==> config.mk <==
export PLATFORM = ihp-sg13g2
export DESIGN_NAME = mem_port_arbiter
export DESIGN_NICKNAME = d
export VERILOG_FILES = /design/src/rtl/mem_port_arbiter.sv
export SDC_FILE = /design/constraint.sdc
export NUM_CORES = 1
export LEC_CHECK = 0
export BUFFER_PORTS_ARGS = -buffer_cell sg13g2_buf_2
export CELL_PAD_IN_SITES_DETAIL_PLACEMENT = 1
export CELL_PAD_IN_SITES_GLOBAL_PLACEMENT = 2
export CORE_ASPECT_RATIO = 0.8
export CORE_UTILIZATION = 28
export DETAILED_ROUTE_END_ITERATION = 8
export GPL_ROUTABILITY_DRIVEN = 1
export PLACE_DENSITY_LB_ADDON = 0.1
export SKIP_LAST_GASP = 1
export SLEW_MARGIN = 20
export SYNTH_ARGS = -nofsm -noshare
export SYNTH_HDL_FRONTEND = slang
export SYNTH_SLANG_ARGS = --single-unit
==> constraint.sdc <==
create_clock -name clk -period 1.45 [get_ports clk]
set_input_delay 0.435 -clock clk [delete_from_list [all_inputs] [get_ports clk]]
set_output_delay 0.435 -clock clk [all_outputs]
set_load 0.05 [all_outputs]
==> src/rtl/mem_port_arbiter.sv <==
// mem_port_arbiter
//   Shares one single-port, fixed-latency unified memory between the
//   instruction-fetch port (IF) and the data port (MEM stage). Each access
//   occupies a window of LAT cycles. When both ports compete, the port that
//   was not granted last wins (round-robin). The next grant is decided in
//   the ack cycle, so back-to-back accesses leave no idle gap. A saturating
//   counter records the IF cycles lost to data-port contention.
//
// Ports
//   clk, rst                 clock (rising edge), async active-low reset
//   if_req/if_addr           fetch request; held until if_ack
//   if_rdata/if_ack          fetch data and one-cycle completion pulse
//   stall_if                 if_req & ~if_ack
//   d_req/d_we/d_addr/d_wdata  data request; held until d_ack
//   d_rdata/d_ack            read data (0 on writes) and completion pulse
//   stall_d                  d_req & ~d_ack
//   mem_en/mem_we/mem_addr/mem_wdata  registered memory controls for the window
//   mem_rdata                memory read data, valid in the last window cycle
//   conflict_cnt             saturating contention counter
module mem_port_arbiter #(
  parameter int unsigned ADDR_W = 7,
  parameter int unsigned DATA_W = 32,
  parameter int unsigned LAT    = 2,
  parameter int unsigned CNT_W  = 16
) (
  input  logic              clk,
  input  logic              rst,

  input  logic              if_req,
  input  logic [ADDR_W-1:0] if_addr,
  output logic [DATA_W-1:0] if_rdata,
  output logic              if_ack,
  output logic              stall_if,

  input  logic              d_req,
  input  logic              d_we,
  input  logic [ADDR_W-1:0] d_addr,
  input  logic [DATA_W-1:0] d_wdata,
  output logic [DATA_W-1:0] d_rdata,
  output logic              d_ack,
  output logic              stall_d,

  output logic              mem_en,
  output logic              mem_we,
  output logic [ADDR_W-1:0] mem_addr,
  output logic [DATA_W-1:0] mem_wdata,
  input  logic [DATA_W-1:0] mem_rdata,

  output logic [CNT_W-1:0]  conflict_cnt
);

  typedef enum logic [1:0] {
    IDLE   = 2'd0,
    BUSY_I = 2'd1,
    BUSY_D = 2'd2
  } arbStateT;

  localparam logic [3:0] LAST_CNT = 4'(LAT - 1);

  arbStateT   state;
  logic [3:0] cnt;
  logic       lastGrant;   // 0 = IF, 1 = D

  logic ackCycle;
  logic ifElig;
  logic dElig;
  logic decide;
  logic grantD;
  logic grantI;
  logic conflictHit;

  always_comb begin
    ackCycle = (state != IDLE) && (cnt == LAST_CNT);
    if_ack   = ackCycle && (state == BUSY_I);
    d_ack    = ackCycle && (state == BUSY_D);

    if_rdata = if_ack ? mem_rdata : '0;
    d_rdata  = (d_ack && !mem_we) ? mem_rdata : '0;

    stall_if = if_req & ~if_ack;
    stall_d  = d_req & ~d_ack;

    // The port being acked this cycle may still show req high; it must not
    // be re-granted on the strength of that stale request.
    ifElig = if_req && !if_ack;
    dElig  = d_req && !d_ack;

    decide = (state == IDLE) || ackCycle;

    // With both eligible, D wins unless D was granted last.
    grantD = decide && dElig && (!ifElig || !lastGrant);
    grantI = decide && ifElig && !grantD;

    conflictHit = (if_req && (state == BUSY_D)) ||
                  ((state == IDLE) && ifElig && dElig && grantD);
  end

  always_ff @(posedge clk or negedge rst) begin
    if (!rst) begin
      state        <= IDLE;
      cnt          <= '0;
      lastGrant    <= 1'b0;
      conflict_cnt <= '0;
      mem_en       <= 1'b0;
      mem_we       <= 1'b0;
      mem_addr     <= '0;
      mem_wdata    <= '0;
    end else begin
      if (conflictHit && (conflict_cnt != '1)) begin
        conflict_cnt <= conflict_cnt + CNT_W'(1);
      end

      if (grantD) begin
        state     <= BUSY_D;
        cnt       <= '0;
        lastGrant <= 1'b1;
        mem_en    <= 1'b1;
        mem_we    <= d_we;
        mem_addr  <= d_addr;
        mem_wdata <= d_wdata;
      end else if (grantI) begin
        state     <= BUSY_I;
        cnt       <= '0;
        lastGrant <= 1'b0;
        mem_en    <= 1'b1;
        mem_we    <= 1'b0;
        mem_addr  <= if_addr;
      end else if (decide) begin
        // Idle with nothing to do, or an ack cycle with no follow-on request.
        state  <= IDLE;
        cnt    <= '0;
        mem_en <= 1'b0;
        mem_we <= 1'b0;
      end else begin
        cnt <= cnt + 4'd1;
      end
    end
  end

endmodule

After elaboration in Yosys (flattened, before gate mapping)
Cells that the tools add are included.
W data, S select, Z words.
Word-level totals
  word-level logic and storage cells: 63
  bits in registers: 64
  input bits: 83
  output and inout bits: 125
Operators by class
  multiplexer cells: 17
  bitwise operators: 4
  reductions and logical operators: 28
  add/sub/neg operators: 2
  eq/ne operators: 4
Operators with widths (count)
  $mux W32: 2
  $add A16 B1 Y16 const B: 1
  $ne A16 B16 Y1 const B: 1
  $logic_and A1 B1 Y1: 15
  $mux W7: 2
  $mux W4: 3
  $mux W1: 7
  $logic_not A1 Y1: 6
  $mux W2: 3
  $add A4 B1 Y4 const B: 1
  $eq A4 B1 Y1 const B: 1
  $reduce_bool A2 Y1: 2
  $logic_or A1 B1 Y1: 3
  $reduce_bool A3 Y1: 1
  $and A1 B1 Y1: 2
  $eq A2 B1 Y1 const B: 1
  $eq A2 B2 Y1 const B: 1
  $logic_not A2 Y1: 1
  $not A1 Y1: 2

Logic depth before layout (Yosys ltp)
Gate-level depths: netlist of run 1.
  depth after elaboration: 12
  depth in mapped cells: 7
  gate-level depth less buffers: 4

Worst setup path before layout of run 1
No wires, ideal clock.
  kind: register -> output
  from: register cnt[2]
  to: output port if_rdata[23]
  arrival: 1.070 ns
  stages on the path, launching flop included: 7
  slack: -0.055 ns
  required time: 1.015 ns
  buffers on the path: 2
  cells stage by stage: dfrbpq_1 -> or2_1 -> buf_2 -> or2_1 -> nor2_2 -> buf_2 -> and2_1
Between the ends
  word-level cells in the longest chain between the ends: 4
Ends and longest elaborated chain
  from (decl): RTL line 61  | logic [3:0] cnt;
  from (signal assigned): RTL line 135  | cnt <= cnt + 4'd1;
  $eq A4 B1 Y1: RTL line 73  | ackCycle = (state != IDLE) && (cnt == LAST_CNT);
  $logic_and A1 B1 Y1: RTL line 73
  $logic_and A1 B1 Y1: RTL line 74  | if_ack = ackCycle && (state == BUSY_I);
  named net if_ack: RTL line 32  | output logic if_ack,
  $mux W32: RTL line 77  | if_rdata = if_ack ? mem_rdata : '0;
  to (decl): RTL line 31  | output logic [DATA_W-1:0] if_rdata,
The timed path passes the listed nets, and every way through them passes these cells.

Worst setup path in the final report of run 1
  from: register cnt[3]
  to: output port if_rdata[15]
Between the ends
  word-level cells in the longest chain between the ends: 4
Ends and longest elaborated chain (RTL line)
  $eq A4 B1 Y1: 73
  $logic_and A1 B1 Y1: 73
  $logic_and A1 B1 Y1: 74
  $mux W32: 77
No other way between the ends.

==> results of run 1 <==
[timing repair]
action	CTS	global route
endpoints found under the setup margin	68	112
setup buffers	9	10
pin swaps	61	11
resized for setup	156	12
[synth_stat cells, types with 4 or more instances]
master,count,area [sq um]
a21oi_1,10,90.72
and2_1,70,635.0
and3_1,7,88.91
and4_1,4,58.06
buf_1,12,87.09
buf_2,9,81.65
dfrbpq_1,64,3135
inv_1,7,38.10
mux2_1,37,671.3
nand2_1,6,43.55
nand2b_1,6,54.43
nand3_1,26,235.9
nand4_1,31,337.5
nor2_1,7,50.80
o21ai_1,8,72.58
or2_1,4,36.29
xnor2_1,5,72.58
[area by class of cell]
type	instances	area [sq um]	area share, %
sequential	64	3139	30.09
timing repair buffer	282	3787	36.30
multi-input combinational	240	2718	26.05
inverter	7	39.92	0.3826
clock buffer	17	749.3	7.183
[where the power goes]
part           switching [mW]  internal [mW]
clock network           0.618           1.65
logic                    2.90           2.11
registers               0.275           3.44
total                    3.79           7.20
[per-stage QoR]
| step | TNS, ps | std cells |
|---|---|---|
| detailed placement | -1044 | 581 |
| global route | -21410 | 610 |
| finish | -16320 | 610 |
| floorplan | -33.17 | 338 |
| CTS | -24750 | 607 |
| global placement | -376.3 | 581 |
[path summary, 6_finish.rpt]
check	slack (ps)	end	cells after the start
max in group asynchronous	680	mem_wdata[9]	3
max reg2reg	50	mem_wdata[17]	10
min in group asynchronous	390	conflict_cnt[6]	1
max	-290	if_rdata[15]	9
min	310	conflict_cnt[6]	2
min reg2reg	310	conflict_cnt[6]	2
[routing by layer]
metal | global-route usage [%] | vias up | routed length (microns)
Metal1 | - | 1773 | -
Metal2 | 19.70 | 1543 | 11610
Metal3 | 11.10 | 22 | 7666
Metal4 | 0 | 0 | 139
Metal5 | 0 | - | 0
[worst max-delay path: cells and delay by family (launching register included)]
kind | cells | cell delay, ps
buf+inv | 5 | 440
flops | 1 | 190
simple gates | 4 | 400
[state kept, by name (all words and copies together), names as in the netlist]
name and cells:
cnt 4, conflict_cnt 16, lastGrant 1, mem_addr 7
mem_en 1, mem_wdata 32, mem_we 1, state 2
[cells by family (layout without fill, tap and decap cells)]
| group | after synthesis | in the layout | share of synthesized area [%] |
|---|---|---|---|
| buffers and inverters | 34 | 306 | 5.235 |
| AOI/OAI and AO/OA | 23 | 23 | 3.666 |
| muxes | 37 | 37 | 10.94 |
| xor gates and xnor gates | 7 | 7 | 1.656 |
| DFF | 64 | 64 | 51.11 |
| and+or+nand+nor | 173 | 173 | 27.39 |
==> results.ini, run 1 <==
[placement]
routabilityCongestion = 0.4995
port_buffers = 207
dp_hpwl_microns = 15360
pre_cts_slack_ps = -54.49
dpl-instance-area_sq_um = 8343

[worst_setup_path]
critical_path.endpoint_type = output port
crit_start = cnt[3]
worstPathCellList = or2_1 > buf_2 > or2_1 > nor2_2 > buf_8 > buf_2 > buf_8 > and2_1 > buf_8
crit_path_start_kind = flop
slowest_stage = dfrbpq_2
crit_arrival_ps = 1310
r2r_start = cnt[3]
critical-path-max-stage-delay_ps = 190
crit_top_cell = buf_8
crit_type = flop to output port
crit_fanout = 5
required_ps = 1020

[power_and_ir_drop]
finalPower_mw = 10.99
ir_worst_vdd_mv = 7.811
p_per_area_nw_per_um2 = 1053
cellLeakagePower_nw = 741.7

[grt]
grt_use_total_pct = 7.495
grt_pass1_wl_microns = 28220
grt_overflow = 0
grt_pass1_vias = 3768
grt_max_degree = 17
antenna_found_initial = 0

[route]
first_iter_violations = 91
vias = 3338
via_per_inst = 5.472
first_pass_iters = 4
routed_wl_microns = 19410
wl_per_cell_microns = 31.83
antenna_left = 0
drc = 0

[logic_synthesis]
yosysWarnings = 1
postSynthAreaPerCell_sq_um = 18.15
netlist_instances = 338
ys_seq_area_share_pct = 51.11
synth.distinct_cells = 31
syn_area_sq_um = 6134
ys.flop_type = dfrbpq_1
synth_fp_nets = 421
ys_ff_latch = 64

[sta]
holdWs_ps = 313.1
period_minus_slack_ps = 1745
fmax_ghz = 0.5732
slew_violations = 0
fin_crit_sh_pct = 120.3
rsz0062_at_grt = true
setup_viol = 67
drv_fanout = 1
finalWorstSetupSlack_ps = -294.7
hold_viol_final = 0
skew_ps = 9.775
worst_slew_pin_slew_ps = 301.2
max_slew_margin_pct = 87.99

[hold_path]
min_from = conflict_cnt[6]
worstHoldPathType = flop to flop

[final_layout]
fin_area_sq_um = 10430
layout_commonest_cell = buf_2
fillers = 1381
syn_to_final_growth_pct = 70.07
diodes = 0
layout-drive-gt1-share_pct = 45.74
finish.utilization_pct = 49.16
final_cell_mix = 150 x buf_2, 83 x buf_8, 62 x dfrbpq_1
fin_nets = 695

[clock_network]
root_buffer = buf_8
cts_buffer_depth = 2
h-tree-depth = 4
cts_buffers = 17
clock_sinks = 64
clkLatencyLatePin_ps = 290
cts_tree = done
cts.hold.buffers_added = 0
path_clk_slew_ps = 30

[floorplan]
io_pins = 208
fp.dieArea_sq_um = 33560
die_h_microns = 167.4
core_sq_um = 21220
die_w_microns = 200.5
start_util_pct = 28.91
tap_cells = 0
num_rows = 34

[status]
status = finished, violations left
violations = fanout limit, setup timing

[flow_run]
maxCapViolations = 0

(Power assumes the default switching activity.)
==> run 2: changes to the inputs <==
--- a/config.mk
+++ b/config.mk
@@ -10,6 +10,7 @@
 export CELL_PAD_IN_SITES_GLOBAL_PLACEMENT = 2
 export CORE_ASPECT_RATIO = 0.8
 export CORE_UTILIZATION = 28
+export CTS_BUF_LIST = sg13g2_buf_16
 export DETAILED_ROUTE_END_ITERATION = 8
 export GPL_ROUTABILITY_DRIVEN = 1
 export PLACE_DENSITY_LB_ADDON = 0.1
==> results.ini, run 2 (same netlist as run 1, synthesis figures left out) <==
[final_layout]
fillers = 1378  ; was 1381
largest_register_ffs = 32  ; unchanged
fin_nets = 694  ; was 695
max_flop_register = mem_wdata  ; unchanged
final_cell_mix = 150 x buf_2, 80 x buf_8, 62 x dfrbpq_1  ; was 150 x buf_2, 83 x buf_8, 62 x dfrbpq_1
layout-drive-gt1-share_pct = 45.65  ; was 45.74%
syn_to_final_growth_pct = 70.39  ; was 70.07%
layout_commonest_cell = buf_2  ; unchanged
reg_top3 = mem_wdata: 32 flops, conflict_cnt: 16 flops, mem_addr: 7 flops  ; unchanged
diodes = 0  ; unchanged
fin_area_sq_um = 10450  ; was 10430 sq um

[grt]
antenna_found_initial = 0  ; unchanged
grt_use_total_pct = 7.460  ; was 7.495%
grt_pass1_wl_microns = 28120  ; was 28220 microns
grt_max_degree = 17  ; unchanged
grt_pass1_vias = 3759  ; was 3768
grt_overflow = 0  ; unchanged

[floorplan]
start_util_pct = 28.91  ; unchanged
tap_cells = 0  ; unchanged
die_w_microns = 200.5  ; unchanged
io_pins = 208  ; unchanged
num_rows = 34  ; unchanged
die_h_microns = 167.4  ; unchanged
fp.dieArea_sq_um = 33560  ; unchanged
core_sq_um = 21220  ; unchanged

[sta]
drv_fanout = 1  ; unchanged
skew_ps = 10.73  ; was 9.775 ps
tns_ps = -11490  ; was -16320 ps
rsz0062_at_grt = true  ; unchanged
finalWorstSetupSlack_ps = -223.3  ; was -294.7 ps
fin_crit_sh_pct = 115.4  ; was 120.3%
max_slew_margin_pct = 87.93  ; was 87.99%
hold_viol_final = 0  ; unchanged
setup_viol = 66  ; was 67
worst_slew_pin_slew_ps = 302.6  ; was 301.2 ps
slew_violations = 0  ; unchanged
fmax_ghz = 0.5976  ; was 0.5732 GHz
period_minus_slack_ps = 1673  ; was 1745 ps
holdWs_ps = 312.0  ; was 313.1 ps

[hold_path]
min_to = conflict_cnt[6]  ; unchanged
min_from = conflict_cnt[6]  ; unchanged
worstHoldPathType = flop to flop  ; unchanged
holdPathStages = 2  ; unchanged

[worst_setup_path]
crit_arrival_ps = 1240  ; was 1310 ps
crit_top_cell = buf_8  ; unchanged
reg2reg_to = mem_wdata[17]  ; unchanged
critPathTopFamily = buffers and inverters  ; unchanged
r2r_cells = 9  ; was 10
critical_path.endpoint_type = output port  ; unchanged
crit_fanout = 5  ; unchanged
critical-path-max-stage-delay_ps = 180  ; was 190 ps
required_ps = 1020  ; about the same
worstPathCellList = or2_1 > buf_1 > or2_1 > nor2_2 > buf_8 > buf_2 > buf_8 > and2_1 > buf_8  ; was or2_1 > buf_2 > or2_1 > nor2_2 > buf_8 > buf_2 > buf_8 > and2_1 > buf_8
r2r_start = cnt[3]  ; unchanged
crit_path_start_kind = flop  ; unchanged
critical_path_buf_inv_count = 5  ; unchanged
r2r_slack_ps = 100  ; was 50 ps
slowest_stage = dfrbpq_2  ; unchanged
crit_type = flop to output port  ; unchanged

[placement]
dpl-instance-area_sq_um = 8343  ; unchanged
port_buffers = 207  ; unchanged
routabilityCongestion = 0.4995  ; unchanged
pre_cts_slack_ps = -54.49  ; unchanged
dp_hpwl_microns = 15360  ; unchanged

[power_and_ir_drop]
cellLeakagePower_nw = 740.4  ; was 741.7 nW
netSwitchingFraction_pct = 34.31  ; was 34.48%
p_comb_share_pct = 45.4  ; was 45.6%
internal_power_mw = 7.239  ; was 7.198 mW
finalPower_mw = 11.02  ; was 10.99 mW
p_per_area_nw_per_um2 = 1054  ; was 1053 nW/um^2
ir_worst_vdd_mv = 8.744  ; was 7.811 mV
pwr-share-seq_pct = 33.7  ; was 33.8%
switchingPower_mw = 3.782  ; was 3.788 mW
power_frac_clock_pct = 20.9  ; was 20.6%

[clock_network]
path_clk_slew_ps = 20  ; was 30 ps
clkLatencyLatePin_ps = 220  ; was 290 ps
cts_buffers = 17  ; unchanged
cts.hold.buffers_added = 0  ; unchanged
h-tree-depth = 4  ; unchanged
cts_tree = done  ; unchanged
clock_sinks = 64  ; unchanged
cts_buffer_depth = 2  ; unchanged
root_buffer = buf_16  ; was buf_8

[route]
via_per_inst = 5.479  ; was 5.472
wl_per_cell_microns = 31.67  ; was 31.83 microns
first_pass_iters = 4  ; unchanged
drc = 0  ; unchanged
antenna_left = 0  ; unchanged
routed_wl_microns = 19290  ; was 19410 microns
first_iter_violations = 93  ; was 91
vias = 3337  ; was 3338

[flow_run]
maxCapViolations = 0  ; unchanged

[status]
status = finished, violations left  ; unchanged
violations = fanout limit, setup timing  ; unchanged

[run 2: how the worst max path moves through the flow]
stage,startpoint,to,depth (start not counted)
after global placement,if_req,mem_wdata[9],7
after detailed placement,if_req,mem_wdata[18],7
final,cnt[3],if_rdata[15],9
after global routing,cnt[3],if_rdata[15],9
after floorplan,cnt[2],if_rdata[10],6
after CTS,cnt[3],d_rdata[31],7
[run 2: final cells by class]
type                       instances  area [sq um]  share of cell area [%]
clock buffer                      17         771.1                   7.377
inverter                           7         38.10                  0.3645
multi-input combinational        240          2720                   26.02
sequential                        64          3139                   30.03
timing repair buffer             281          3785                   36.21
[run 2: power groups by stage]
stage / registers (mW) / logic, mW / clock network, mW
final: 3.72 / 5.00 / 2.30
after floorplan: 4.77 / 1.89 / 0
after global placement: 3.71 / 4.31 / 0
after CTS: 3.73 / 4.98 / 2.34
after detailed placement: 3.74 / 4.32 / 0
after global routing: 3.79 / 5.30 / 2.41
[run 2: repair_timing]
action	in CTS	in global routing
setup endpoints to repair	68	110
setup buffers	7	9
gates resized for setup	154	13
pin swaps	61	8
[run 2: stage by stage]
step	cells	utilization, %
after floorplan	338	-
after global placement	581	39.31
after detailed placement	581	39.31
after CTS	605	48.77
after global routing	609	49.26
final	609	49.26
[run 2: metal layers]
layer | wire length [microns] | vias to the layer above | global-route usage (%)
Metal2 | 11540 | 1550 | 19.58
Metal4 | 52 | 0 | 0
Metal5 | 0 | - | 0
Metal1 | - | 1772 | -
Metal3 | 7692 | 15 | 11.07
[run 2: worst reg2reg max path, stage delays in order, from the launching register on]
cell and delay (ps):
dfrbpq_2 180, or2_1 130, buf_1 90, buf_1 140, nor4_2 140, o21ai_1 90
buf_2 90, buf_8 90, buf_2 130, mux2_1 160
